==> src/rtl/exu.sv <==
// -----------------------------------------------------------------------------
// exu -- small integer execution unit with an architectural register file,
// a single-cycle ALU and an optional iterative shift-add multiplier.
//
// Optional feature macro: EXU_MUL_EN
//   defined   : opcode 13 (MUL) runs a DW-cycle shift-add multiply (IDLE->MUL)
//   undefined : opcode 13 behaves as NOP, op_ready only follows rst_n
//
// Ports
//   clk        in   sole clock, all state on the rising edge
//   rst_n      in   synchronous active-low reset
//   op_valid   in   micro-op present
//   op_ready   out  unit can accept (accept = op_valid && op_ready)
//   op_code    in   [3:0] operation select
//   op_rd      in   [AW-1:0] destination / first operand register
//   op_rs      in   [AW-1:0] second operand register
//   op_imm     in   [DW-1:0] immediate
//   op_use_imm in   second operand is op_imm instead of reg[op_rs]
//   res_valid  out  one-cycle result strobe
//   res_data   out  [DW-1:0] result
//   res_rd     out  [AW-1:0] destination index of the result
//   flags      out  [3:0] {V,C,N,Z}
// -----------------------------------------------------------------------------
module exu #(
  parameter int DW   = 16,
  parameter int NREG = 8,
  localparam int AW  = $clog2(NREG)
) (
  input  logic          clk,
  input  logic          rst_n,
  input  logic          op_valid,
  output logic          op_ready,
  input  logic [3:0]    op_code,
  input  logic [AW-1:0] op_rd,
  input  logic [AW-1:0] op_rs,
  input  logic [DW-1:0] op_imm,
  input  logic          op_use_imm,
  output logic          res_valid,
  output logic [DW-1:0] res_data,
  output logic [AW-1:0] res_rd,
  output logic [3:0]    flags
);

  // flag bit positions inside {V,C,N,Z}
  localparam int FV = 3;
  localparam int FC = 2;

  logic [DW-1:0] reg_file [NREG];
  logic [3:0]    flags_reg;
  logic          res_valid_reg;
  logic [DW-1:0] res_data_reg;
  logic [AW-1:0] res_rd_reg;

  logic          accept;
  logic [DW-1:0] a_val;
  logic [DW-1:0] b_val;
  logic [3:0]    sh_amt;

  logic [DW:0]   add_ext;
  logic [DW:0]   sub_ext;
  logic [DW:0]   shl_ext;
  logic [DW:0]   shr_ext;
  logic [DW:0]   sar_ext;

  logic [DW-1:0] alu_res;
  logic [3:0]    alu_flags;
  logic          alu_wr;
  logic          alu_fl;
  logic          c_new;
  logic          v_new;
  logic          mul_start;

  logic          mul_done;
  logic [DW-1:0] mul_final;
  logic [AW-1:0] mul_rd;

  logic          wr_en;
  logic [AW-1:0] wr_idx;
  logic [DW-1:0] wr_data;

  assign accept = op_valid && op_ready;

  // r0 is hard-wired to zero on the read side as well as never written
  assign a_val  = (op_rd == '0) ? '0 : reg_file[op_rd];
  assign b_val  = op_use_imm ? op_imm : ((op_rs == '0) ? '0 : reg_file[op_rs]);
  assign sh_amt = b_val[3:0];

  // Carry-in only participates for ADC / SBC. Subtraction in DW+1 bits
  // leaves the borrow in the top bit.
  assign add_ext = {1'b0, a_val} + {1'b0, b_val}
                 + {{DW{1'b0}}, (op_code == 4'd2) & flags_reg[FC]};
  assign sub_ext = {1'b0, a_val} - {1'b0, b_val}
                 - {{DW{1'b0}}, (op_code == 4'd4) & flags_reg[FC]};

  // Shifts are done one bit wider so the last bit shifted out lands in the
  // extra bit; a zero shift amount naturally yields C=0.
  assign shl_ext = {1'b0, a_val} << sh_amt;
  assign shr_ext = {a_val, 1'b0} >> sh_amt;
  assign sar_ext = $unsigned($signed({a_val, 1'b0}) >>> sh_amt);

  always_comb begin
    alu_res   = '0;
    alu_wr    = 1'b0;
    alu_fl    = 1'b0;
    c_new     = 1'b0;
    v_new     = 1'b0;
    mul_start = 1'b0;
    case (op_code)
      4'd0: begin
        alu_res = b_val;
        alu_wr  = 1'b1;
      end
      4'd1, 4'd2: begin
        alu_res = add_ext[DW-1:0];
        c_new   = add_ext[DW];
        v_new   = (a_val[DW-1] == b_val[DW-1]) && (add_ext[DW-1] != a_val[DW-1]);
        alu_wr  = 1'b1;
        alu_fl  = 1'b1;
      end
      4'd3, 4'd4, 4'd12: begin
        alu_res = sub_ext[DW-1:0];
        c_new   = sub_ext[DW];
        v_new   = (a_val[DW-1] != b_val[DW-1]) && (sub_ext[DW-1] != a_val[DW-1]);
        alu_wr  = (op_code != 4'd12);
        alu_fl  = 1'b1;
      end
      4'd5: begin alu_res = a_val & b_val; alu_wr = 1'b1; alu_fl = 1'b1; end
      4'd6: begin alu_res = a_val | b_val; alu_wr = 1'b1; alu_fl = 1'b1; end
      4'd7: begin alu_res = a_val ^ b_val; alu_wr = 1'b1; alu_fl = 1'b1; end
      4'd8: begin alu_res = ~b_val;        alu_wr = 1'b1; alu_fl = 1'b1; end
      4'd9: begin
        alu_res = shl_ext[DW-1:0];
        c_new   = shl_ext[DW];
        alu_wr  = 1'b1;
        alu_fl  = 1'b1;
      end
      4'd10: begin
        alu_res = shr_ext[DW:1];
        c_new   = shr_ext[0];
        alu_wr  = 1'b1;
        alu_fl  = 1'b1;
      end
      4'd11: begin
        alu_res = sar_ext[DW:1];
        c_new   = sar_ext[0];
        alu_wr  = 1'b1;
        alu_fl  = 1'b1;
      end
`ifdef EXU_MUL_EN
      4'd13: mul_start = 1'b1;
`endif
      default: ;
    endcase
    alu_flags = {v_new, c_new, alu_res[DW-1], (alu_res == '0)};
  end

`ifdef EXU_MUL_EN
  // ---------------------------------------------------------------------------
  // Iterative multiplier: one multiplier bit per cycle, DW cycles in MUL.
  // The last partial product is folded in combinationally so the result is
  // written on the final MUL edge without an extra cycle.
  // ---------------------------------------------------------------------------
  localparam int CW = $clog2(DW);

  typedef enum logic {S_IDLE, S_MUL} state_t;

  state_t        state_reg, state_next;
  logic [CW-1:0] cnt_reg;
  logic [DW-1:0] acc_reg;
  logic [DW-1:0] mcand_reg;
  logic [DW-1:0] mplier_reg;
  logic [AW-1:0] mul_rd_reg;

  always_ff @(posedge clk) begin
    if (!rst_n) begin
      state_reg  <= S_IDLE;
      cnt_reg    <= '0;
      acc_reg    <= '0;
      mcand_reg  <= '0;
      mplier_reg <= '0;
      mul_rd_reg <= '0;
    end else begin
      state_reg <= state_next;
      if (state_reg == S_IDLE) begin
        if (accept && mul_start) begin
          acc_reg    <= '0;
          mcand_reg  <= a_val;
          mplier_reg <= b_val;
          cnt_reg    <= '0;
          mul_rd_reg <= op_rd;
        end
      end else begin
        acc_reg    <= acc_reg + (mplier_reg[0] ? mcand_reg : '0);
        mcand_reg  <= mcand_reg << 1;
        mplier_reg <= mplier_reg >> 1;
        cnt_reg    <= cnt_reg + 1'b1;
      end
    end
  end

  always_comb begin
    state_next = state_reg;
    op_ready   = 1'b0;
    mul_done   = 1'b0;
    case (state_reg)
      S_IDLE: begin
        op_ready = rst_n;
        if (op_valid && rst_n && mul_start) state_next = S_MUL;
      end
      S_MUL: begin
        if (cnt_reg == CW'(DW - 1)) begin
          mul_done   = 1'b1;
          state_next = S_IDLE;
        end
      end
      default: state_next = S_IDLE;
    endcase
  end

  assign mul_final = acc_reg + (mplier_reg[0] ? mcand_reg : '0);
  assign mul_rd    = mul_rd_reg;
`else
  assign op_ready  = rst_n;
  assign mul_done  = 1'b0;
  assign mul_final = '0;
  assign mul_rd    = '0;
`endif

  // A finishing multiply and an accepted op are mutually exclusive because
  // op_ready is low for the whole MUL state.
  always_comb begin
    wr_en   = (accept && alu_wr) || mul_done;
    wr_idx  = mul_done ? mul_rd : op_rd;
    wr_data = mul_done ? mul_final : alu_res;
  end

  always_ff @(posedge clk) begin
    if (!rst_n) begin
      for (int i = 0; i < NREG; i++) reg_file[i] <= '0;
    end else if (wr_en && (wr_idx != '0)) begin
      reg_file[wr_idx] <= wr_data;
    end
  end

  always_ff @(posedge clk) begin
    if (!rst_n) begin
      flags_reg     <= '0;
      res_valid_reg <= 1'b0;
      res_data_reg  <= '0;
      res_rd_reg    <= '0;
    end else begin
      res_valid_reg <= 1'b0;
      if (mul_done) begin
        res_valid_reg <= 1'b1;
        res_data_reg  <= mul_final;
        res_rd_reg    <= mul_rd;
        flags_reg     <= {1'b0, 1'b0, mul_final[DW-1], (mul_final == '0)};
      end else if (accept) begin
        if (alu_wr) begin
          res_valid_reg <= 1'b1;
          res_data_reg  <= alu_res;
          res_rd_reg    <= op_rd;
        end
        if (alu_fl) flags_reg <= alu_flags;
      end
    end
  end

  assign res_valid = res_valid_reg;
  assign res_data  = res_data_reg;
  assign res_rd    = res_rd_reg;
  assign flags     = flags_reg;

  // FV kept for readability of the flag layout
  logic unused_fv;
  assign unused_fv = flags_reg[FV];

endmodule

==> config.mk <==
export PLATFORM = asap7
export DESIGN_NAME = exu
export DESIGN_NICKNAME = d
export VERILOG_FILES = /design/src/rtl/exu.sv
export SDC_FILE = /design/constraint.sdc
export NUM_CORES = 1
export LEC_CHECK = 0
export ABC_AREA = 1
export BUFFER_PORTS_ARGS = -buffer_cell BUFx2_ASAP7_75t_R
export CORE_ASPECT_RATIO = 1.1
export CORE_UTILIZATION = 35
export CORNER = BC
export DETAILED_ROUTE_END_ITERATION = 10
export PLACE_DENSITY = 0.53
export SETUP_SLACK_MARGIN = 50.0
export SYNTH_ARGS = -nofsm -noshare
export SYNTH_HDL_FRONTEND = slang
export SYNTH_SLANG_ARGS = --single-unit
==> constraint.sdc <==
# times in ps, capacitances in fF
create_clock -name clk -period 620 [get_ports clk]
set_input_delay 93 -clock clk [delete_from_list [all_inputs] [get_ports clk]]
set_output_delay 93 -clock clk [all_outputs]
set_load 10 [all_outputs]
# Word level (Yosys, flattened, before mapping)
# Memory sizes are Yosys's and may differ from the RTL's.
# Index checks and enable logic that the tools add are counted.
# word_totals
in_bits	30
mem_count	1
latchBits	0
regBits	24
ramBits	128
out_inout_bits	25
romBits	0
# memory_table
name	depth	width	read_ports	rd_clocked_by_memory_dff	write_ports	line_no	rtl
reg_file	8	16	2	0	8	48	logic [DW-1:0] reg_file [NREG];
# op_classes
div_mod_pow	0
n_bitwise	6
mul	0
addsub	4
n_mux	16
n_reduce_logical	18
magnitude_cmp	0
shifts	3
n_eq_ne	17
# op_table
cell	n
$pmux W16 S10	1
$mux W16	4
$eq A4 B4 Y1 const B	5
$add A16 B16 Y17	1
$add A17 B1 Y17	1
$shl A16 B4 Y17	1
$shr A17 B4 Y17	1
$sshr A17 B4 Y17	1
$sub A16 B16 Y17	1
$sub A17 B1 Y17	1
$and A16 B16 Y16	1
$eq A4 B3 Y1 const B	4
$logic_not A16 Y1	1
$not A16 Y16	1
$or A16 B16 Y16	1
$reduce_or A16 Y1	1
$xor A16 B16 Y16	1
$reduce_or A12 Y1	1
$reduce_or A10 Y1	1
$eq A4 B2 Y1 const B	2
$mux W1	7
$logic_not A3 Y1	2
$reduce_and A2 Y1	3
$logic_and A1 B1 Y1	5
other kinds (12)	16

# Depth between registers and ports, before layout
# Gate-level depths: netlist of the first run.
# depth
word_depth	10
depth_mapped	27
depth_no_buf	22

# Least setup slack after synthesis of the first run
# Ideal clock, no wire load.
# synth_path
path_type	input-to-reg
from	in op_rs[0]
to	reg res_data_reg[13], in the netlist res_data[13]
path_stages	25
setup_time_ps	15.4
t_required_ps	604.6
t_arrival_ps	501.4
path_buffers	6
path_slack_ps	103.2
cell_sequence	BUFx6f > BUFx12f > BUFx12f > BUFx6f > NAND2x1 > OAI21x1 > OAI21x1 > OAI21x1 > BUFx3 > BUFx6f > FAx1 > FAx1 > INVx1 > MAJx2 > NOR2x1 > AOI21x1 > AOI21x1 > INVx2 > AOI21x1 > OA21x2 > XOR2x1 > NOR2x1 > NOR2x2 > INVx2 > AO22x1
# synth_between
elab_chain_cells	6
word_cells_on_any_way	16
classes_between	add/sub (4); shift (3); mux (3); bitwise (4); reduce/logical (1); memory (1)
# synth_lines
element	line_no	rtl
start, declared	35	input logic [AW-1:0] op_rs,
$mem_v2 Z8 W16 / $logic_not A3 Y1 (equally long branches)	-	
$mux W16 * (2 in a row)	85	assign b_val = op_use_imm ? op_imm : ((op_rs == '0) ? '0 : reg_file[op_rs]);
$sub A16 B16 Y17 / $add A16 B16 Y17 (equally long branches)	92, 90	
$sub A17 B1 Y17 / $add A17 B1 Y17 (equally long branches)	93, 91	
$pmux W16 S10 *	108	case (op_code)
end signal, assigned	255	res_data_reg <= mul_final;
end signal, assigned	261	res_data_reg <= alu_res;
end, declared	51	logic [DW-1:0] res_data_reg;
# Mark *: on every way between the ends. The rest lies on a longest branch, timed or not.
# A chain may end at the register's enable or synchronous reset.

# Worst setup path in the final report of the first run
# layout_path
from	in op_rs[0]
to	reg flags_reg[0], in the netlist flags[0]
# layout_between
elab_chain_cells	7
word_cells_on_any_way	17
classes_between	add/sub (4); shift (3); mux (3); bitwise (4); reduce/logical (2); memory (1)
# layout_lines
element	line_no	rtl
$mem_v2 Z8 W16 / $logic_not A3 Y1 (equally long branches)	-	
$mux W16 * (2 in a row)	85	
$sub A16 B16 Y17 / $add A16 B16 Y17 (equally long branches)	92, 90	
$sub A17 B1 Y17 / $add A17 B1 Y17 (equally long branches)	93, 91	
$pmux W16 S10 *	108	
$logic_not A16 Y1 *	154	alu_flags = {v_new, c_new, alu_res[DW-1], (alu_res == '0)};
end signal, assigned	257	flags_reg <= {1'b0, 1'b0, mul_final[DW-1], (mul_final == '0)};
end signal, assigned	264	if (alu_fl) flags_reg <= alu_flags;
end, declared	49	logic [3:0] flags_reg;
# Marked as above.

==> metrics list, run 1 <==
- Outcome: complete, no violations
* DRC violation total after the first TritonRoute iteration: 241
* Global-route wire length before repair: 9450 microns
- 55 I/O pins were placed.
- Vias in the first global route: 15100
- Number of setup buffers added after CTS: 0
- Clock latency on the worst-skew pair: 63 ps
- The critical path contains buffers and inverters numbering 5 combined.
- Part of the Yosys area used for sequential elements: 0.187
* Yosys Warn Count: 1
- Antenna Violating Nets Remaining: 0
- Cell Chain, Critical Path: BUFx2 > BUFx3 > AND2x2 > INVx1 > NAND2x1 > AOI21x1 > AOI21x1 > BUFx3 > NOR2x1 > INVx1 > AOI21x1 > AOI21x1 > NAND2x1 > NOR3x1 > NAND3x1 > NOR2x1 > NAND3x1 > NOR2x1 > NAND3x1 > AOI21x1
- After technology mapping, the gate count stands at 1914.
* Final routed wirelength across all metal layers: 6570 microns
- Die boundary width: 25.5 microns
- The share of total power dissipated in the clock network is 0.409.
* Setup crit end: flags[0]$_SDFFE_PN0P_
- Kind of end point of the critical path: flop
- Fraction of layout cells with a size suffix above 1: 0.171
- For this run the aggregate overflow at the end of global routing stands at 0.
- Number of antenna diodes: 0
- TritonCTS built the clock tree.
- The routed layout has 17200 vias.
- Setup TNS: 0 ps
* Kind of cell adding the most delay to the critical path: simple AND/OR/NAND/NOR gates
* Register bit total from synthesis: 136
* Power per cell area: 5900 mW/mm^2
- CP max FO: 46
* Highest ir drop seen on vdd: 3.36 mV
- Combinational power share: 0.319
- Share of total power consumed by net switching: 0.364
- After detailed placement, the design holds a cell count of 2091.
- Most common cell after layout, fill and taps aside: NOR2x1_ASAP7_75t_R
- Path category of the worst min-delay check: flop to flop
* Data arrival at the endpoint of the critical path: 553 ps
- Stage delay of the slowest cell on the critical path: 59 ps
- Final Net Count: 1953
* Nature of the critical path startpoint: input pin
- Total standard cell area after synthesis: 212 sq um
- Vias per std cell: 8.10
- After clock tree synthesis, the flow added hold-fix buffers numbering 0.
- Clock Tree Root: BUFx8_ASAP7_75t_R
- Counting buffers and inverters, the worst setup path is 20 cells deep.
* Clock transition at path regs: 11 ps
- Buffers placed on the I/O ports in this run total 54.
- Max reg flops: 112
* Area added between synthesis and finish: 4.72%
* Final worst path period share: 0.821
- The average instance in the mapped netlist occupies 0.111 sq um.
- Clock tree skew after final layout: 7.31 ps
- The worst setup path is of the input pin to flop kind.
- STA puts the critical path data required time at 663 ps.
- Count of placed standard cells in the final layout, fillers left out: 2123
* Source of the worst register-to-register timing path: reg_file[7][1]$_SDFFCE_PN0P_
- For the pin with the worst max-slew slack, the measured transition is 153 ps.
- After layout, the minimum clock period comes to 509 ps.
- Final Max Tran Viols: 0
* Count of instances resized after the clock tree is built: 0
- In this design, the critical path's most frequently occurring cell is AOI21x1_ASAP7_75t_R.
- For flop-to-flop paths, the worst setup slack is 175 ps.
- Along the worst hold path, the cell count comes to 1.
* Reg2Reg Depth: 19
- Of the total power, registers draw 0.272.
- Cell with the biggest individual delay on the critical path: BUFx3_ASAP7_75t_R
- The floorplan has 95 rows.
- Die area: 707 sq um
- The analysis attributes to net switching a power of 476 uW.
- CTS built an H-tree with a depth of 4.
* Combined global-route utilization of all metal layers: 0.111
- The HPWL after detailed placement is 5000 microns.
- MaxCap Viol Count: 0
* Number of buffers created by CTS: 17
* Number of failing setup endpoints in the final timing report: 0
- After detailed routing, the average wire length per cell comes to 3.09 microns.
- Remaining max-slew budget at the tightest pin: 0.522
- Core outline area: 600 sq um
- Counting distinct cell types in the post-synthesis netlist gives 41.
* Maximum clock insertion buffer count: 2
- Initial Utilization: 0.353
* Weighted congestion reported at the end of routability-driven placement: 0.586
- Height of the die: 27.8 microns
- In the layout the commonest cells are NOR2x1_ASAP7_75t_R, INVx1_ASAP7_75t_R, NAND2x1_ASAP7_75t_R.
- Cell internal power was estimated by the tool at 832 uW.
- CTS saw 136 sinks.
- Highest Clock Rate: 1960 MHz
* Pre-antenna DRT Iters: 4
- The worst register-to-register path ends at flags[0]$_SDFFE_PN0P_.
- Counting every net in the synthesized netlist gives 1947.
* Unrepaired setup endpoints after global routing: no
- For this design the static power due to leakage is 0.138 uW.
* Source of the critical timing path: op_rs[0]
- For this run, design rule violations remaining after detail routing come to 0.
- Final number of hold-violating endpoints: 0
* Maximum number of pins on one net before global-route repair: 47
[kinds of logic (layout without fill, tap and decap cells)]
group | Yosys count | count (layout) | synth area share
simple gates | 724 | 724 | 0.316
compound gates | 658 | 658 | 0.364
buf+inv | 364 | 383 | 0.108
flops | 136 | 136 | 0.187
xor+xnor | 25 | 25 | 0.0191
fa+ha+maj | 7 | 7 | 0.00537
[layer usage]
metal	part of all wire	wire (microns)	track usage	vias up
M7	0	0	0	-
M6	0	0	0	0
M3	0.53	3480	0.245	949
M4	0.069	452	0.0149	92
M5	0.017	113	0.0182	0
M2	0.38	2530	0.255	9782
M1	-	-	-	6372
[synth_stat cells (all sizes together)]
library cell  count  area share
OR3               9      0.0037
NOR3             13      0.0098
AO32             47       0.026
OA211             1     0.00055
AOI211           17       0.014
MAJ               4      0.0025
OAI22            59       0.041
INV             263       0.057
NAND2           240        0.10
AO221             3      0.0021
OR2               3      0.0012
AOI22             7      0.0048
DFFHQN          136        0.19
OR5               1     0.00055
AO21             82       0.034
OA21             48       0.023
OR4               5      0.0024
XOR2             24       0.018
XNOR2             1     0.00076
AND3             40       0.017
FA                3      0.0029
OAI21           203        0.11
NAND3            24       0.018
AO22             26       0.016
BUF             101       0.052
NOR2            291        0.12
OA22              2      0.0014
AND2             95       0.039
AND4              3      0.0014
AOI21           163       0.090
[per-stage QoR]
step	setup WS (ps)	instance area (sq um)	util	hold WS (ps)	power, uW
detailed placement	68.8	213	0.356	38.2	779
floorplan	103	212	-	37.1	726
CTS	130	222	0.370	39.2	1310
global placement	65.1	213	0.356	38.8	778
finish	111	222	0.370	39.7	1310
global route	102	222	0.370	39.9	1340
[worst min path at each step]
stage,startpoint,to,slack [ps]
floorplan,reg_file[6][10]$_SDFFCE_PN0P_,reg_file[6][10]$_SDFFCE_PN0P_,37
global placement,reg_file[6][10]$_SDFFCE_PN0P_,reg_file[6][10]$_SDFFCE_PN0P_,39
detailed placement,reg_file[6][10]$_SDFFCE_PN0P_,reg_file[6][10]$_SDFFCE_PN0P_,38
CTS,reg_file[6][10]$_SDFFCE_PN0P_,reg_file[6][10]$_SDFFCE_PN0P_,39
global route,reg_file[6][10]$_SDFFCE_PN0P_,reg_file[6][10]$_SDFFCE_PN0P_,40
finish,reg_file[6][10]$_SDFFCE_PN0P_,reg_file[6][10]$_SDFFCE_PN0P_,40
[power groups by stage]
| stage | Combinational (uW) | Sequential (uW) | Clock, uW |
|---|---|---|---|
| 6_report | 417 | 356 | 535 |
| 5_1_grt | 431 | 356 | 549 |
| 4_1_cts | 414 | 356 | 538 |
| 3_5_place_dp | 413 | 366 | 0 |
| 3_3_place_gp | 412 | 366 | 0 |
| 2_1_floorplan | 361 | 365 | 0 |
[final cells by class]
| class | count | area (sq um) |
|---|---|---|
| fill | 3016 | 378 |
| multi-input combinational | 1414 | 149 |
| sequential | 136 | 39.7 |
| inverter | 263 | 12.0 |
| clock buffer | 25 | 7.55 |
| timing repair buffer | 88 | 7.14 |
| tap | 190 | 5.54 |
| clock inverter | 7 | 0.744 |
No activity file was read; power rests on OpenSTA's default activity.
==> run 2, diff against run 1 <==
==> constraint.sdc (replaced) <==
# times in ps, capacitances in fF
create_clock -name clk -period 470 [get_ports clk]
set_input_delay 70.5 -clock clk [delete_from_list [all_inputs] [get_ports clk]]
set_output_delay 70.5 -clock clk [all_outputs]
set_load 10 [all_outputs]
==> metrics list, run 2 (same netlist as run 1, synthesis figures left out) <==
- The worst register-to-register path begins at reg_file[2][0]$_SDFFCE_PN0P_.
* Vias in the first global route: 15500 (+2.4%)
* Maximum level of the CTS H-tree: 4 (unchanged)
* Minimum clock period after layout: 413 ps
- The final antenna diode count is 0 (unchanged).
- The flip-flop count of the largest register after layout came to 112 (unchanged).
- Path category of the worst min-delay check: input pin to flop
- Number of top-level pins: 55 (unchanged)
* Remaining max-slew budget at the tightest pin: 0.496 (-0.0266)
* Final-layout worst hold slack: 29.9 ps (-9.75 ps)
- Drt drc: 0 (unchanged)
- Grt ovf: 0 (unchanged)
- Launch instance of the worst min-delay path: rst_n
- The count of hold buffers inserted by post-cts repair is 0 (unchanged).
- The HPWL after detailed placement came to 5130 microns (+2.5%).
- The M2 wire length was 2490 microns (-1.5%).
- Of the available clock period, the critical path in the final layout requires 0.880.
* Highest Clock Rate: 2420 MHz
- The instance count after placement with tap cells included came to 2179 (+4.2%).
- Most common cell after layout, fill and taps aside: NOR2x1_ASAP7_75t_R
- The signal on the critical path passes through BUFx2 > BUFx3 > BUFx3 > NOR2x1 > OAI21x1 > NOR2x1 > OAI21x1 > INVx3 > BUFx3 > AOI21x1 > NOR2x1 > NOR2x1 > OAI21x1 > AND2x2 > NAND2x1 > AOI21x1 > NAND3x1 > NOR2x1 > NAND3x1 > NOR2x1 > NAND3x1 > AOI21x1.
- Setup TNS: 0 ps (unchanged)
- Power per cell area: 7460 mW/mm^2 (+26%)
* Area of all sequential standard cells: 39.7 sq um (unchanged)
- The worst path buffer plus inverter count was 5 (unchanged).
- The total length of routed M4 wires is 489 microns (+8.2%).
- The sum of M3 wire segment lengths after detailed routing was 3450 microns (-0.78%).
* Pre-antenna DRT Iters: 6 (+2)
- The aggregate global-route resource usage is 0.112 (+0.000613).
- Number of failing setup endpoints in the final timing report: 0 (unchanged)
* Die area: 707 sq um (unchanged)
- The count of nets after finishing is 2041 (+4.5%).
- The number of failing hold endpoints at the final stage came to 0 (unchanged).
- STA classifies the critical path startpoint as an input pin.
- The transition time at the pin with the least slew margin was 161 ps (+8.51 ps).
* Num Clock Sinks: 136 (unchanged)
* Data arrival at the endpoint of the critical path: 464 ps (-88 ps)
* Final routed wirelength across all metal layers: 6550 microns (-0.30%)
* Clock Tree Root: BUFx8_ASAP7_75t_R
- The critical path is of the input pin to flop type.
- Worst slack at placement: 2.09 ps (-66.7 ps)
- Maximum clock insertion buffer count: 2 (unchanged)
* Kind of end point of the critical path: flop
- The residual antenna-violating net count after detailed routing came to 0 (unchanged).
- DRC violation total after the first TritonRoute iteration: 208 (-14%)
* Reg2Reg Depth: 21 (+2)
* Commonest cells after routing, fill and taps aside: NOR2x1_ASAP7_75t_R, NAND2x1_ASAP7_75t_R, INVx1_ASAP7_75t_R
- Area added between synthesis and finish: 9.10%
* Initial Utilization: 0.353 (unchanged)
- The total of fill cells in the finished design was 3003 (-0.43%).
- Height of the die: 27.8 microns (unchanged)
* CP max FO: 32 (-30%)
- Maximum number of pins on one net before global-route repair: 43 (-8.5%)
* FP Rows: 95 (unchanged)
- Vias per std cell: 7.87 (-2.8%)
- The total leakage power came to 0.147 uW (+6.3%).
- The area taken by multi-input logic gates was 149 sq um (+0.20%).
- The post-layout worst setup margin came to 56.6 ps (-54.2 ps).
- Clock latency on the worst-skew pair: 64 ps (about the same)
* Detailed-route wire length per cell: 2.96 microns (-4.3%)
- The run finished with clean final reports.
* R2R Path End: flags[0]$_SDFFE_PN0P_
- Core outline area: 600 sq um (unchanged)
- Count of instances resized after the clock tree is built: 0 (unchanged)
- The worst hold path depth is 2 (+1).
- The delay of the slowest critical-path stage came to 32 ps (-27 ps).
- The CTS clock-pin slew for the worst setup and hold paths was 10 ps (about the same).
* MaxCap Viol Count: 0 (unchanged)
* Final Max Tran Viols: 0 (unchanged)
- The number of buffer cells added on primary ports came to 54 (unchanged).
- The reg-to-reg setup timing slack was 74 ps (-100 ps).
- Dominant cell type by count on the critical path: NOR2x1_ASAP7_75t_R
- For hold timing, the worst endpoint is res_rd[0]$_SDFFE_PN0P_.
- The required time reported for the critical path endpoint is 521 ps (-143 ps).
- Cell with the biggest individual delay on the critical path: BUFx3_ASAP7_75t_R
- Number of buffers created by CTS: 17 (unchanged)
* Clock tree skew after final layout: 10.3 ps (+2.98 ps)
- Vias: 17400 (+1.2%)
* Unrepaired setup endpoints after global routing: no
- The fraction of layout instances using a drive strength above 1 was 0.214 (+0.0430).
- Die boundary width: 25.5 microns (unchanged)
- CTS tree: done
- Number of setup buffers added after CTS: 0 (unchanged)
* Count of placed standard cells in the final layout, fillers left out: 2211 (+4.1%)
- The cell family contributing the most delay on the critical path is simple AND/OR/NAND/NOR gates.
- Global-route wire length before repair: 9530 microns (+0.86%)
- Weighted congestion reported at the end of routability-driven placement: 0.608 (+3.7%)
- The maximum vdd drop was 3.56 mV (+6.1%).
run 2: worst max-delay path by stage:
stage	startpoint	to	slack, ps	cells past startpoint
finish	op_rs[0]	flags[0]$_SDFFE_PN0P_	57	22
global route	op_rs[0]	flags[0]$_SDFFE_PN0P_	51	23
CTS	op_rs[0]	flags[0]$_SDFFE_PN0P_	66	21
detailed placement	op_rs[0]	flags[0]$_SDFFE_PN0P_	2	21
global placement	op_rs[0]	flags[0]$_SDFFE_PN0P_	3	21
floorplan	op_rs[0]	res_data[13]$_SDFFE_PN0P_	2	25
run 2: metal layers:
| metal | up-vias | global-route usage | part of all wire |
|---|---|---|---|
| M4 | 79 | 0.0169 | 0.075 |
| M1 | 6547 | - | - |
| M7 | - | 0 | 0 |
| M6 | 0 | 0 | 0 |
| M5 | 0 | 0.0196 | 0.018 |
| M2 | 9846 | 0.253 | 0.38 |
| M3 | 935 | 0.247 | 0.53 |
run 2: area by class of cell:
type                       instances  share of cell area
sequential                       136               0.172
clock buffer                      22              0.0293
inverter                         263              0.0525
clock inverter                    10             0.00486
tap                              190              0.0240
multi-input combinational       1414               0.647
timing repair buffer             176              0.0710
run 2: through the flow:
stage	utilization	total power [uW]	area, sq um
floorplan	-	965	213
global placement	0.372	1070	223
detailed placement	0.372	1070	223
CTS	0.385	1720	231
global route	0.385	1760	231
finish	0.385	1720	231
run 2: power breakdown:
part           switching (uW)  internal, uW  total, uW
combinational             395           196        592
clock                     232           429        661
sequential               9.74           460        470
==> run 3, diff against run 2 <==
--- a/config.mk
+++ b/config.mk
@@ -12,6 +12,7 @@
 export CORNER = BC
 export DETAILED_ROUTE_END_ITERATION = 10
 export PLACE_DENSITY = 0.53
+export REMOVE_ABC_BUFFERS = 1
 export SETUP_SLACK_MARGIN = 50.0
 export SYNTH_ARGS = -nofsm -noshare
 export SYNTH_HDL_FRONTEND = slang
==> metrics list, run 3 (same netlist as run 1, synthesis figures left out) <==
- On the critical path, the stage with the largest delay is an instance of BUFx8_ASAP7_75t_R.
- The tree is rooted in a BUFx8_ASAP7_75t_R.
- The final antenna diode count is 0 (unchanged).
- Most common cell after layout, fill and taps aside: NOR2x1_ASAP7_75t_R
* Combined global-route utilization of all metal layers: 0.111 (-0.00103)
- Hold Path Cell Cnt: 2 (unchanged)
- The overall die area is 707 sq um (unchanged).
- The largest buffer count on any clock path is 2 (unchanged).
- Source of the worst register-to-register timing path: reg_file[3][0]$_SDFFCE_PN0P_
- Launch instance of the worst min-delay path: rst_n
- Number of setup buffers added after CTS: 0 (unchanged)
- Area added between synthesis and finish: 11.5%
- The global placement routability congestion was 0.615 (+1.3%).
- The detailed router's first-iteration violation count is 189 (-9.1%).
- Tracing the worst setup path back leads to its startpoint at op_rs[0].
* Number of top-level pins: 55 (unchanged)
* Core outline area: 600 sq um (unchanged)
- The per-cell via count in the routed design is 7.82 (-0.72%).
- The count of standard-cell rows was 95 (unchanged).
- The run finished with clean final reports.
- Instance area at placement: 227 sq um (+1.9%)
* Kind of cell adding the most delay to the critical path: buffers and inverters
- Number of buffers created by CTS: 17 (unchanged)
- Height of the die: 27.8 microns (unchanged)
* Hold Path Sink: res_rd[0]$_SDFFE_PN0P_
- Stage delay of the slowest cell on the critical path: 31 ps (about the same)
- The vias after detailed routing is 17700 (+1.8%).
* Highest Clock Rate: 2430 MHz (+0.40%)
- Port Buf Inserts: 54 (unchanged)
- Vias in the first global route: 15800 (+1.9%)
- Unrepaired setup endpoints after global routing: no
* R2r setup slk: 71 ps (-3 ps)
- The number of max-cap violations came to 0 (unchanged).
- STA classifies the critical path startpoint as an input pin.
* Pin slew with the least headroom to its limit: 160 ps (-1.62 ps)
- The starting density of the core came to 0.353 (unchanged).
- The x dimension of the die was 25.5 microns (unchanged).
- Data arrival at the endpoint of the critical path: 454 ps (-11 ps)
* Path category of the worst min-delay check: input pin to flop
- The final critical-path share of the clock period came to 0.876 (-0.00350).
* Pre-antenna DRT Iters: 4 (-2)
- The worst setup path is captured at a flop.
- The total of fill cells in the finished design was 3073 (+2.3%).
- The global-route wire length before repair came to 9510 microns (-0.18%).
- Crit path kind: input pin to flop
- Detailed-route wire length per cell: 2.87 microns (-3.0%)
- Leaving out fill and tap cells, the most frequent cells in the layout are NOR2x1_ASAP7_75t_R, INVx1_ASAP7_75t_R, NAND2x1_ASAP7_75t_R.
* Post-detailed-placement half-perimeter wirelength: 5110 microns (-0.37%)
- Antenna Violating Nets Remaining: 0 (unchanged)
- Setup TNS: 0 ps (unchanged)
* Clock tree skew after final layout: 6.71 ps (-3.58 ps)
- The count of nets after finishing came to 2097 (+2.7%).
* Grt ovf: 0 (unchanged)
* Area of all sequential standard cells: 39.7 sq um (unchanged)
- The clock net sink count is 136 (unchanged).
- R2R Path End: reg_file[5][13]$_SDFFCE_PN0P_
- The maximum vdd drop came to 3.95 mV (+11%).
- The number of pins exceeding their max-slew limit in the final report is 0 (unchanged).
- The post-route cell area came to 236 sq um (+2.2%).
* Static Leakage: 0.152 uW (+3.4%)
* CP Data Required Time: 512 ps (-9 ps)
- The maximum number of pins on one net before global-route repair came to 51 (+19%).
- The DRC violation count after routing is 0 (unchanged).
- Maximum level of the CTS H-tree: 4 (unchanged)
* Buf+Inv Stages, Crit Path: 8 (+3)
* CTS tree: done
- Final number of hold-violating endpoints: 0 (unchanged)
* Remaining max-slew budget at the tightest pin: 0.501 (+0.00507)
- The final wirelength came to 6510 microns (-0.53%).
* Max reg flops: 112 (unchanged)
- The CTS clock-pin slew for the worst setup and hold paths came to 11 ps (about the same).
- The worst setup timing slack at the placement stage was -5.97 ps (-8.07 ps).
- The ratio of total power to cell area is 7750 mW/mm^2 (+3.9%).
- Total area of multi-input combinational cells: 149 sq um (-0.20%)
- Hold-fix buffers, CTS: 0 (unchanged)
* CP max FO: 50 (+56%)
* Fraction of layout cells with a size suffix above 1: 0.228 (+0.0145)
- Minimum clock period after layout: 412 ps (-1.65 ps)
- Final setup margin: 58.3 ps (+1.65 ps)
* Cell Chain, Critical Path: BUFx2 > INVx6 > BUFx8 > AOI211x1 > NOR2x1 > OAI21x1 > BUFx6f > FAx1 > INVx1 > NAND3x1 > NAND2x1 > AOI21x1 > XOR2x2 > AOI21x1 > NAND2x1 > BUFx3 > INVx1 > BUFx6f > OAI22x1
- The number of cells on the worst reg-to-reg path is 20 (-4.8%).
- The final count of negative-setup-slack endpoints came to 0 (unchanged).
- Total design power: 1830 uW (+6.1%)
* Clock latency on the worst-skew pair: 62 ps (-2 ps)
==> run 3: cell types whose count changed in the layout (fill, tap and decap cells not counted), sizes merged <==
cell / previous run / this run
INV: 272 / 270
CKINVDC: 1 / 0
BUF: 198 / 257
==> run 3: metrics by stage <==
step	hold WS (ps)	utilization	std cells
6_report	35.7	0.393	2267
5_1_grt	34.3	0.393	2267
3_5_place_dp	38.3	0.379	2235
2_1_floorplan	37.1	-	1813
3_3_place_gp	37.8	0.379	2235
4_1_cts	34.3	0.393	2267
==> run 3: layout make-up <==
type / count / share of cell area
Tap cell: 190 / 0.0235
Inverter: 263 / 0.0508
Timing Repair Buffer: 232 / 0.0892
Sequential cell: 136 / 0.168
Clock inverter: 7 / 0.00290
Clock buffer: 25 / 0.0337
Multi-Input combinational cell: 1414 / 0.632
==> run 3: how the worst max path moves through the flow <==
| stage | slack, ps | to | cells past startpoint |
|---|---|---|---|
| after floorplan | -150 | res_data[13]$_SDFFE_PN0P_ | 19 |
| after global placement | -4 | flags[0]$_SDFFE_PN0P_ | 20 |
| after detailed placement | -6 | flags[0]$_SDFFE_PN0P_ | 20 |
| after CTS | 55 | reg_file[7][8]$_SDFFCE_PN0P_ | 19 |
| after global routing | 50 | reg_file[5][8]$_SDFFCE_PN0P_ | 19 |
| final | 58 | reg_file[7][8]$_SDFFCE_PN0P_ | 19 |
==> run 3: power by group <==
| group | switching [uW] | total, uW | internal, uW |
|---|---|---|---|
| combinational | 399 | 622 | 224 |
| clock | 233 | 736 | 502 |
| sequential | 9.80 | 470 | 460 |
| total | 642 | 1830 | 1190 |
==> run 3: repair_timing <==
action | CTS | global route
resized for setup | 0 | 1
endpoints found under the setup margin | 0 | 31
endpoints found under the hold margin | 0 | 0
==> run 3: metal layers <==
layer / GRT usage / vias up / wire length, microns
M1: - / 6658 / -
M2: 0.254 / 10000 / 2520
M3: 0.238 / 984 / 3340
M4: 0.0223 / 74 / 546
M5: 0.0179 / 2 / 110
M6: 0 / 0 / 0
M7: 0 / - / 0
